File: src/rtl/rf_wb_arbiter.sv
// Writeback arbiter: shares the register file write port between ALU and LSU
// and tracks destination registers with writes still in flight.
module rf_wb_arbiter #(
  parameter int DATA_W     = 32,
  parameter int ADDR_W     = 5,
  parameter int STARVE_MAX = 3
) (
  input  logic              clk,
  input  logic              rst,
  input  logic              alu_valid,
  output logic              alu_ready,
  input  logic [ADDR_W-1:0] alu_rd,
  input  logic [DATA_W-1:0] alu_data,
  input  logic              lsu_valid,
  output logic              lsu_ready,
  input  logic [ADDR_W-1:0] lsu_rd,
  input  logic [DATA_W-1:0] lsu_data,
  input  logic              iss_valid,
  input  logic [ADDR_W-1:0] iss_rd,
  input  logic              flush,
  input  logic [ADDR_W-1:0] rs1,
  input  logic [ADDR_W-1:0] rs2,
  output logic              rs1_busy,
  output logic              rs2_busy,
  output logic              we3,
  output logic [ADDR_W-1:0] a3,
  output logic [DATA_W-1:0] wd3
);

  localparam int NREG = 1 << ADDR_W;
  localparam logic [3:0] SMAX = 4'(STARVE_MAX);

  logic [3:0]        starve_cnt;
  logic [3:0]        starve_nxt;
  logic              starved;
  logic              alu_gnt;
  logic              lsu_gnt;
  logic [ADDR_W-1:0] wr_rd;
  logic [DATA_W-1:0] wr_data;
  logic              wr_fire;
  logic [NREG-1:0]   busy;
  logic [NREG-1:0]   busy_nxt;

  assign starved = (starve_cnt == SMAX);

  always_comb begin
    alu_gnt = 1'b0;
    lsu_gnt = 1'b0;
    if (flush) begin
      alu_gnt = 1'b0;
    end else if (lsu_valid && alu_valid && starved) begin
      alu_gnt = 1'b1;
    end else if (lsu_valid) begin
      lsu_gnt = 1'b1;
    end else if (alu_valid) begin
      alu_gnt = 1'b1;
    end
  end

  assign alu_ready = alu_gnt;
  assign lsu_ready = lsu_gnt;

  always_comb begin
    starve_nxt = starve_cnt;
    if (flush || !alu_valid || alu_gnt) begin
      starve_nxt = '0;
    end else if (lsu_gnt && !starved) begin
      starve_nxt = starve_cnt + 4'd1;
    end
  end

  assign wr_rd   = alu_gnt ? alu_rd : lsu_rd;
  assign wr_data = alu_gnt ? alu_data : lsu_data;
  // rd==0 transfers are consumed but never reach the write port
  assign wr_fire = (alu_gnt || lsu_gnt) && (wr_rd != '0);

  always_ff @(posedge clk or negedge rst) begin
    if (!rst) begin
      starve_cnt <= '0;
      we3        <= 1'b0;
      a3         <= '0;
      wd3        <= '0;
    end else begin
      starve_cnt <= starve_nxt;
      we3        <= wr_fire;
      if (wr_fire) begin
        a3  <= wr_rd;
        wd3 <= wr_data;
      end
    end
  end

  // Set is applied after clear so a new producer keeps the register busy
  always_comb begin
    busy_nxt = busy;
    if (we3) begin
      busy_nxt[a3] = 1'b0;
    end
    if (iss_valid && (iss_rd != '0)) begin
      busy_nxt[iss_rd] = 1'b1;
    end
    if (flush) begin
      busy_nxt = '0;
    end
    busy_nxt[0] = 1'b0;
  end

  always_ff @(posedge clk or negedge rst) begin
    if (!rst) begin
      busy <= '0;
    end else begin
      busy <= busy_nxt;
    end
  end

  assign rs1_busy = busy[rs1];
  assign rs2_busy = busy[rs2];

endmodule

File: config.mk
export PLATFORM = ihp-sg13g2
export DESIGN_NAME = rf_wb_arbiter
export DESIGN_NICKNAME = d
export VERILOG_FILES = /design/src/rtl/rf_wb_arbiter.sv
export SDC_FILE = /design/constraint.sdc
export NUM_CORES = 1
export LEC_CHECK = 0
export ABC_AREA = 0
export BUFFER_PORTS_ARGS = -buffer_cell sg13g2_buf_2
export CAP_MARGIN = 20
export CORE_AREA = 20 20 116 167
export DETAILED_ROUTE_END_ITERATION = 6
export DIE_AREA = 0 0 136 187
export GPL_TIMING_DRIVEN = 0
export PLACE_DENSITY = 0.9
export SKIP_LAST_GASP = 1
export SYNTH_ARGS = -nofsm -noshare
export SYNTH_HDL_FRONTEND = slang
export SYNTH_SLANG_ARGS = --single-unit
File: constraint.sdc
create_clock -name clk -period 3.5 [get_ports clk]
set_clock_uncertainty 0.2 [all_clocks]
set_input_delay 0.7 -clock clk [delete_from_list [all_inputs] [get_ports clk]]
set_output_delay 0.7 -clock clk [all_outputs]
set_load 0.01 [all_outputs]
* Word level (Yosys, flattened, before mapping)
Cells that the tools add are included. Widths: inputs -> output; s select.
Storage, ports and cells: flip-flop bits (word level) 73, input port bits 95, output and inout bits 42, word-level logic and storage cells 53
Cells by class: add/sub/neg operators 1, $lt $le $gt $ge 6, equal/unequal tests 1, mux-type cells 22, bitwise logic cells 3, reduce and logical (&&, ||, !) cells 15
Operators by type and width (count):
- $mux 32 | 4
- $and 32x32->32 | 1
- $not 32->32 | 1
- $or 32x32->32 | 1
- $lt 5x6->1 const B | 4
- $mux 1 | 11
- $bmux 1 s5 | 2
- $demux 1 s5 | 2
- $ge 5x1->1 const B | 2
- $reduce_bool 5->1 | 2
- $mux 4 | 2
- $logic_and 1x1->1 | 7
- $mux 5 | 1
- $add 4x1->4 const B | 1
- $eq 4x2->1 const B | 1
- $logic_or 1x1->1 | 3
- $logic_not 1->1 | 2
- $reduce_bool 2->1 | 1

* Longest topological paths before layout
Gate-level depths: netlist of run 1.
depth after elaboration 10, mapped depth 9, gate-level depth less buffers 6

* Worst setup path after synthesis of run 1
Ideal clock, no wire load.
path kind input-to-output, from in rs1[2], to out rs1_busy, data arrival time 1.470 ns, data required time 2.600 ns, path slack 1.130 ns, cell stages on the path 5, buffers on the path 1, cells stage by stage buf_1 -> mux2_1 -> mux4_1 -> a22oi_1 -> nand3_1
On the way: word-level cells in the longest chain between the ends 2
RTL lines:
- start: declaration | line 21 | input logic [ADDR_W-1:0] rs1,
- $bmux 1 s5 | line 116 | assign rs1_busy = busy[rs1];
- $mux 1 (implied by the code) | line 116
- end: declaration | line 23 | output logic rs1_busy,
No other way between the ends. The select of a mux whose other input is x is not followed.

* Worst setup path after layout of run 1
Ends and elaborated chain as after synthesis.

==> results of run 1 <==
-- per-stage QoR --
| step | total power, uW | hold slack, ns | std cells | setup slack (ns) | util, % |
|---|---|---|---|---|---|
| after floorplan | 1430 | 0.0517 | 393 | 1.13 | - |
| after global placement | 1570 | 0.0627 | 522 | 0.902 | 64.4 |
| after detailed placement | 1590 | 0.0687 | 547 | 0.806 | 65.7 |
| after CTS | 2560 | 0.0772 | 571 | 0.801 | 71.5 |
| after global routing | 2620 | 0.0929 | 571 | 0.733 | 71.5 |
| final | 2550 | 0.0725 | 571 | 0.775 | 71.5 |
-- cell families (layout without fill, tap and decap cells) --
group,count (synthesis),count (layout),synth area share [%]
and+or+nand+nor,117,117,13.4
muxes,86,86,23.7
DFF,73,73,46.7
AOI/OAI and AO/OA,72,72,9.22
buffers and inverters,42,220,6.37
xor gates and xnor gates,3,3,0.568
-- layer usage --
metal   vias to the layer above  track usage (%)  routed length (um)
Metal1                     1846                -                   -
Metal2                     1795             27.0                9370
Metal3                      213             15.0                7900
Metal4                        2            0.335                1390
Metal5                        -                0                   7
-- sequential cells by signal, indices dropped and copies added, names as in the netlist --
| signal | cells |
|---|---|
| a3 | 5 |
| busy | 31 |
| starve_cnt | 4 |
| wd3 | 32 |
| we3 | 1 |
-- power breakdown --
group	internal [uW]	total (uW)	switching, uW
Clock	689	968	279
Combinational	177	329	152
Sequential	1220	1250	30.6
-- area by class of cell --
type	instances	area, um2
Sequential cell	73	3580
Clock inverter	7	38.1
Fill cell	577	3920
Multi-Input combinational cell	278	3600
Timing Repair Buffer	154	1350
Inverter	14	88.9
Buffer	28	399
Clock buffer	17	749
-- how the worst min path moves through the flow --
stage	end	slack [ns]	depth (start not counted)
5_1_grt	starve_cnt[0]	0.09	1
2_1_floorplan	starve_cnt[0]	0.05	1
6_report	starve_cnt[0]	0.07	1
3_3_place_gp	starve_cnt[0]	0.06	1
4_1_cts	starve_cnt[0]	0.08	1
3_5_place_dp	starve_cnt[0]	0.07	1
-- placed cells by master, fill, tap and decap left out, types with 2 or more instances in the layout --
| cell type | instances |
|---|---|
| nand3b_1 | 2 |
| buf_16 | 19 |
| mux4_1 | 13 |
| buf_1 | 43 |
| mux2_1 | 73 |
| o21ai_1 | 26 |
| and2_1 | 3 |
| buf_2 | 130 |
| buf_4 | 2 |
| a22oi_1 | 15 |
| nor3_1 | 13 |
| a21o_1 | 6 |
| a21oi_1 | 24 |
| inv_1 | 20 |
| nor2b_1 | 6 |
| nand3_1 | 14 |
| nand2b_1 | 11 |
| and3_1 | 5 |
| nor2_1 | 21 |
| nor4_1 | 6 |
| dfrbpq_1 | 73 |
| nand4_1 | 2 |
| nand2_1 | 28 |
| and4_1 | 2 |
| xnor2_1 | 2 |
| buf_8 | 5 |
-- worst max-delay path: stages --
cell and delay [ns]:
buf_2 0.06, buf_1 0.10, buf_1 0.25, mux2_1 0.24, mux4_1 0.20, a22oi_1 0.09
nand3_1 0.08, buf_2 0.10
==> results.txt, run 1 <==
worst reg2reg path startpoint: starve_cnt[0]
H-tree depth: 4
run status: finished, violations left
Synth Instances: 393
CTS tree: done
critical path endpoint: rs1_busy
hold wc startpoint: starve_cnt[0]
core area: 13700 um2
largest net degree at the start of global routing: 17
DRT Pass-1 Iters: 4
Root Driver: buf_8
tap cells: 0
Worst Path Arrival: 1.82 ns
maxcap violations: 0
initial core utilization: 55.9%
Max clock buf depth: 2
Tcrit/Tclk final: 77.9%
vias in the first global route: 3674
post-CTS resize count: 0
die area: 25400 um2
maximum operating frequency: 367 MHz
Syn-to-layout area delta: 27.9%
ant diodes: 0
postcts setup bufs: 0
Syn Area/Cell: 19.5 um2
GPL Wtd Cong: 0.641
Yosys top cell by area: dfrbpq_1
Setup crit end kind: output pin
ANT nets after route: 0
clk sink count: 73
Syn Nets: 488
Seq/Total Area, Yosys: 46.7%
critical path required time: 2.60 ns
Design Area, Final: 9810 um2
grt ovf: 0
CP Max Fanout: 8
port bufs: 129
Total GRT Usage: 10.2%
largest cells by area after synthesis: dfrbpq_1, mux2_1, mux4_1, o21ai_1, a21oi_1
layout net count: 661
max-slew violations: 0
Max IR drop VDD: 2.14 mV
placed instance area: 9020 um2
Startpoint Class: input pin
synth cell count leaders: dfrbpq_1, mux2_1, nand2_1
CTS Hold Bufs: 0
Vias/cell: 6.75
# IOs: 137
Pwr Density: 260 nW/um2
RSZ-0062 raised after global routing: false
max-fanout violation count: 1
final hold vios: 0
Slew HR: 75.2%
total number of vias: 3856
setup tns final: 0 ns
failing checks: fanout limit
CP startpoint: rs1[2]
first-pass GRT wire length: 27300 um
Total Wirelength: 18700 um
clock slew at reported path FFs: 0.03 ns
CTS buffer count: 17
row cnt: 38
average wire per standard cell: 32.7 um
Cell variety after synth: 33
most used flip-flop cell after synthesis: dfrbpq_1
R2R depth: 10
die width: 136 um
Netlist Area Pre-Place: 7670 um2
top-area cell type share of the netlist area: 46.7%
Yosys Warn Count: 1
Leak: 0.330 uW
R2R Setup Slk: 1.73 ns
Tmin final: 2.72 ns
worst slew pin tran: 0.622 ns
hold crit path type: reg2reg
drt drc: 0
fraction of layout cells with a size suffix above 1: 28.0%
post-DP HPWL: 15200 um
clock latency at the later pin of the worst-skew pair: 0.29 ns
Iteration-0 DRC Markers: 258
WS Path Type: in2out
chip height: 187 um
RR Endpoint: wd3[7]
initial antenna violation count: 0
#FFs+latches synth: 73
setup violators final: 0
No activity file was read; power rests on OpenSTA's default activity.
==> run 2: changes to the inputs <==
ABC_AREA = 1   (was 0)
CORE_AREA = 20 20 120 173   (was 20 20 116 167)
DIE_AREA = 0 0 140 193   (was 0 0 136 187)
PLACE_DENSITY = 0.86   (was 0.9)
clock period = 2.7 ns   (was 3.5 ns; I/O delays follow)
==> run 2 against run 1 <==
  * The run still ends with fanout limit unresolved
  * Flip-flop and latch count unchanged
  * Via count up 24%
  * Critical path depth up 3
  * Sequential share of layout area down 1.4 points
  * Clock-buffer cell count unchanged
  * Cell area up 4.1%
  * Final cell count up 30%
  * Critical path type unchanged
  * Critical endpoint is now rs2_busy
  * Largest cell class unchanged
==> results.txt, run 2 <==
Syn-to-layout area delta: 28.5%
Design Area, Final: 10200 um2
clock latency at the later pin of the worst-skew pair: 0.30 ns
clock slew at reported path FFs: 0.03 ns
setup violators final: 0
PnR worst setup slack: 0.139 ns
critical path required time: 1.96 ns
Top reg by flops: wd3
internal power: 2620 uW
Netlist Area Pre-Place: 7940 um2
most frequent cell after synthesis: nand2_1
failing checks: fanout limit
Largest regs: wd3 (32), busy (31), a3 (5)
H-tree depth: 4
tap cells: 0
run status: finished, violations left
Tcrit/Tclk final: 94.9%
Metal3 wire length: 8260 um
# IOs: 137
Total GRT Usage: 10.9%
Gate power share: 12.0%
ant diodes: 0
Reg area: 3580 um2
#FFs+latches synth: 73
max-slew violations: 0
post-DP HPWL: 17800 um
CTS Hold Bufs: 0
Highest Signal Layer: Metal5
multi-input logic area: 3720 um2
placed instance area: 9410 um2
Iteration-0 DRC Markers: 526
drt drc: 0
Sequential Power Share: 49.4%
Yosys Warn Count: 1
Slew HR: 78.0%
die width: 140 um
Yosys top cell by area: dfrbpq_1
WS Path Type: in2out
most frequent cells in the layout: buf_2, nand2_1, dfrbpq_1, nand3_1, a21oi_1
Tmin final: 2.56 ns
CP Max Fanout: 8
initial antenna violation count: 0
post-CTS resize count: 0
maxcap violations: 0
Vias/cell: 6.46
max-fanout violation count: 1
synth cell count leaders: nand2_1, dfrbpq_1, nand3_1
Largest register FFs: 32
Max IR drop VDD: 5.23 mV
CTS tree: done
Setup crit end kind: output pin
CTS buffer count: 17
Root Driver: buf_8
port bufs: 132
routed length on Metal4: 2230 um
row cnt: 39
largest cells by area after synthesis: dfrbpq_1, nand2_1, nand3_1, mux2_1, a21oi_1
Total Wirelength: 21300 um
fillers: 680
Syn Area/Cell: 14.5 um2
chip height: 193 um
worst slew pin tran: 0.551 ns
average wire per standard cell: 28.8 um
Worst Path Arrival: 1.82 ns
maximum operating frequency: 390 MHz
most common cell after layout, fill and taps aside: buf_2
GPL Wtd Cong: 0.636
largest net degree at the start of global routing: 17
Startpoint Class: input pin
total number of vias: 4790
Pwr Density: 317 nW/um2
RSZ-0062 raised after global routing: false
final hold vios: 0
grt ovf: 0
Leak: 0.363 uW
clock share of power: 38.6%
postcts setup bufs: 0
DRT Pass-1 Iters: 4
hold crit path type: reg2reg
first-pass GRT wire length: 32100 um
clk sink count: 73
Seq/Total Area, Yosys: 45.1%
Cell variety after synth: 24
Synth Instances: 547
vias in the first global route: 4486
Net Sw Frac: 19.0%
final core occ: 69.3%
most used flip-flop cell after synthesis: dfrbpq_1
switching power: 614 uW
pre-CTS setup slack: -0.179 ns
core area: 14700 um2
layout net count: 831
Max clock buf depth: 2
ANT nets after route: 0
top-area cell type share of the netlist area: 45.1%
fraction of layout cells with a size suffix above 1: 25.2%
die area: 27000 um2
routed length on Metal2: 10800 um
Syn Nets: 642
initial core utilization: 53.9%
-- run 2: cell families (layout without fill, tap and decap cells) --
family	Yosys count	count (layout)	synth area share [%]
flops	73	73	45.1
xor+xnor	1	1	0.183
mux	32	32	7.31
buf+inv	82	276	8.09
simple gates	237	237	25.3
compound gates	122	122	14.1
-- run 2: final cells by class --
type | count | share of cell area, %
clock buffer | 17 | 7.34
timing repair buffer | 170 | 14.5
multi-input combinational | 392 | 36.5
sequential | 73 | 35.1
buffer | 30 | 3.47
clock inverter | 7 | 0.373
inverter | 52 | 2.83
-- run 2: worst max-delay path, stage by stage --
cell and delay, ns:
buf_1 0.09, buf_1 0.16, inv_1 0.13, buf_1 0.13
buf_1 0.19, a21oi_1 0.11, o21ai_1 0.06, nand3_1 0.11
a21oi_1 0.12, a21oi_1 0.08, buf_2 0.09
-- run 2: power by group through the flow --
stage	Clock (uW)	Combinational, uW	Sequential [uW]
after floorplan	0	175	1620
after global placement	0	354	1610
after detailed placement	0	384	1610
after CTS	1260	387	1600
after global routing	1310	423	1600
final	1250	389	1600
-- run 2: path summary, 6_finish.rpt --
path,startpoint,slack (ns),depth (start not counted),end
hold / removal,wd3[17],0.08,2,wd3[17]
setup / recovery,rs2[2],0.14,11,rs2_busy
setup reg to reg,starve_cnt[2],0.23,19,wd3[10]
min in group asynchronous,rst,0.38,2,busy[25]
max in group asynchronous,rst,1.29,4,busy[11]
hold reg to reg,wd3[17],0.08,2,wd3[17]
-- run 2: per-layer routing --
layer / vias to the layer above / track usage, %
Metal1: 2301 / -
Metal2: 2173 / 29.7
Metal3: 312 / 14.5
Metal4: 4 / 1.77
Metal5: - / 0
-- run 2: through the flow --
step / TNS, ns / total power (uW) / cells / hold slack, ns
after global routing: 0 / 3340 / 741 / 0.0930
after floorplan: 0 / 1790 / 547 / 0.0581
after global placement: 0 / 1960 / 679 / 0.0692
after detailed placement: -2.57 / 1990 / 717 / 0.0772
after CTS: 0 / 3250 / 741 / 0.0847
final: 0 / 3240 / 741 / 0.0828
==> run 3: changes to the inputs <==
GPL_ROUTABILITY_DRIVEN = 1   (was default)
MAX_ROUTING_LAYER = Metal4   (was default)
==> run 3 against run 2 <==
  * The flow still finishes with violations (fanout limit)
  * Maximum frequency decreased by 0.20%
  * Combinational power about the same
  * Setup slack got worse by 0.0053 ns
  * Largest power group unchanged
  * Non-clock buffer count unchanged
  * Sequential share of layout area unchanged
  * Critical path type unchanged
==> results.txt, run 3 (synthesis results as in run 2) <==
run status: finished, violations left
failing checks: fanout limit
initial core utilization: 53.9%
max-fanout violation count: 1
final hold vios: 0
layout net count: 831
Pwr Density: 318 nW/um2
maximum operating frequency: 390 MHz
Syn-to-layout area delta: 28.5%
total number of vias: 4834
DRT Pass-1 Iters: 5
WS Path Type: in2out
chip height: 193 um
routed length on Metal2: 10800 um
row cnt: 39
Slew HR: 76.0%
hold_ws: 0.0838 ns
Metal3 wire length: 8250 um
Largest stage delay, worst path: 0.18 ns
setup violators final: 0
worst slew pin tran: 0.601 ns
Root Driver: buf_8
critical path endpoint: rs1_busy
Worst Path Arrival: 1.83 ns
crit-path cells: buf_1, buf_2, inv_1, buf_1, buf_1, a21oi_1, o21ai_1, nand3_1, nand3_1, nand3_1, and2_1, buf_2
ant diodes: 0
most frequent cells in the layout: buf_2, nand2_1, dfrbpq_1, nand3_1, a21oi_1
final core occ: 69.3%
CTS tree: done
R2R depth: 20
worst reg2reg path startpoint: starve_cnt[0]
Tmin final: 2.57 ns
RSZ-0062 raised after global routing: false
maxcap violations: 0
Leak: 0.363 uW
initial antenna violation count: 0
clock slew at reported path FFs: 0.03 ns
Largest register FFs: 32
Total GRT Usage: 15.2%
H-tree depth: 4
Total Wirelength: 21300 um
max-slew violations: 0
die area: 27000 um2
Top reg by flops: wd3
clk sink count: 73
Largest regs: wd3 (32), busy (31), a3 (5)
clock latency at the later pin of the worst-skew pair: 0.30 ns
post-DP HPWL: 17800 um
most common cell after layout, fill and taps aside: buf_2
routed length on Metal4: 2250 um
ANT nets after route: 0
hold crit path type: reg2reg
largest net degree at the start of global routing: 17
Startpoint Class: input pin
CTS buffer count: 17
CP Max Fanout: 8
RR Endpoint: wd3[9]
Setup crit end kind: output pin
fraction of layout cells with a size suffix above 1: 25.2%
critical path required time: 1.96 ns
Max clock buf depth: 2
R2R Setup Slk: 0.23 ns
first-pass GRT wire length: 32100 um
GPL Wtd Cong: 0.803
tap cells: 0
Tcrit/Tclk final: 95.1%
vias in the first global route: 4496
placed instance area: 9410 um2
# IOs: 137
average wire per standard cell: 28.8 um
Iteration-0 DRC Markers: 427
CTS Hold Bufs: 0
Design Area, Final: 10200 um2
CP startpoint: rs1[2]
Max IR drop VDD: 5.23 mV
grt ovf: 0
core area: 14700 um2
Vias/cell: 6.52
worst-path cell with the longest stage delay: buf_1
die width: 140 um
port bufs: 132
drt drc: 0
[run 3: cell counts in the layout (fill, tap and decap cells not counted)]
Identical to the previous run, type by type.
[run 3: layout make-up]
class / count / area (um2)
inverter: 52 / 288
buffer: 30 / 354
fill: 680 / 4520
multi-input combinational: 392 / 3720
timing repair buffer: 170 / 1480
clock buffer: 17 / 749
clock inverter: 7 / 38.1
sequential: 73 / 3580
[run 3: through the flow]
step                total power (uW)  TNS [ns]  setup WS (ns)  instances
CTS                             3250         0         0.0832        741
detailed placement              1990     -2.57         -0.179        717
floorplan                       1790         0          0.598        547
finish                          3240         0          0.133        741
global placement                1960         0          0.362        679
global route                    3340         0         0.0285        741
[run 3: report_power, final]
part / switching (uW) / total, uW / internal [uW]
registers: 38.9 / 1600 / 1560
clock network: 359 / 1250 / 893
logic: 218 / 389 / 171
[run 3: worst max-delay path, delay by kind of cell]
family	cells	cell delay, ns
compound gates	2	0.18
simple gates	4	0.34
buf+inv	6	0.77
[run 3: how the worst min path moves through the flow]
stage,from,endpoint,slack (ns),depth (start not counted)
after global placement,starve_cnt[0],starve_cnt[0],0.07,1
after detailed placement,wd3[17],wd3[17],0.08,2
after CTS,wd3[17],wd3[17],0.08,2
after floorplan,starve_cnt[0],starve_cnt[0],0.06,1
after global routing,wd3[17],wd3[17],0.09,2
final,wd3[3],wd3[3],0.08,2
[run 3: per-layer routing]
metal / part of all wire [%] / global-route usage [%] / vias up
Metal2: 51 / 29.8 / 2217
Metal1: - / - / 2303
Metal3: 39 / 14.4 / 314
Metal4: 11 / 1.68 / 0
Metal5: 0 / - / -
[run 3: repair_timing]
| item | CTS | global route |
|---|---|---|
| setup buffers | 0 | 0 |
| endpoints found under the hold margin | 0 | 0 |
| gates resized for setup | 0 | 2 |
| endpoints found under the setup margin | 0 | 16 |
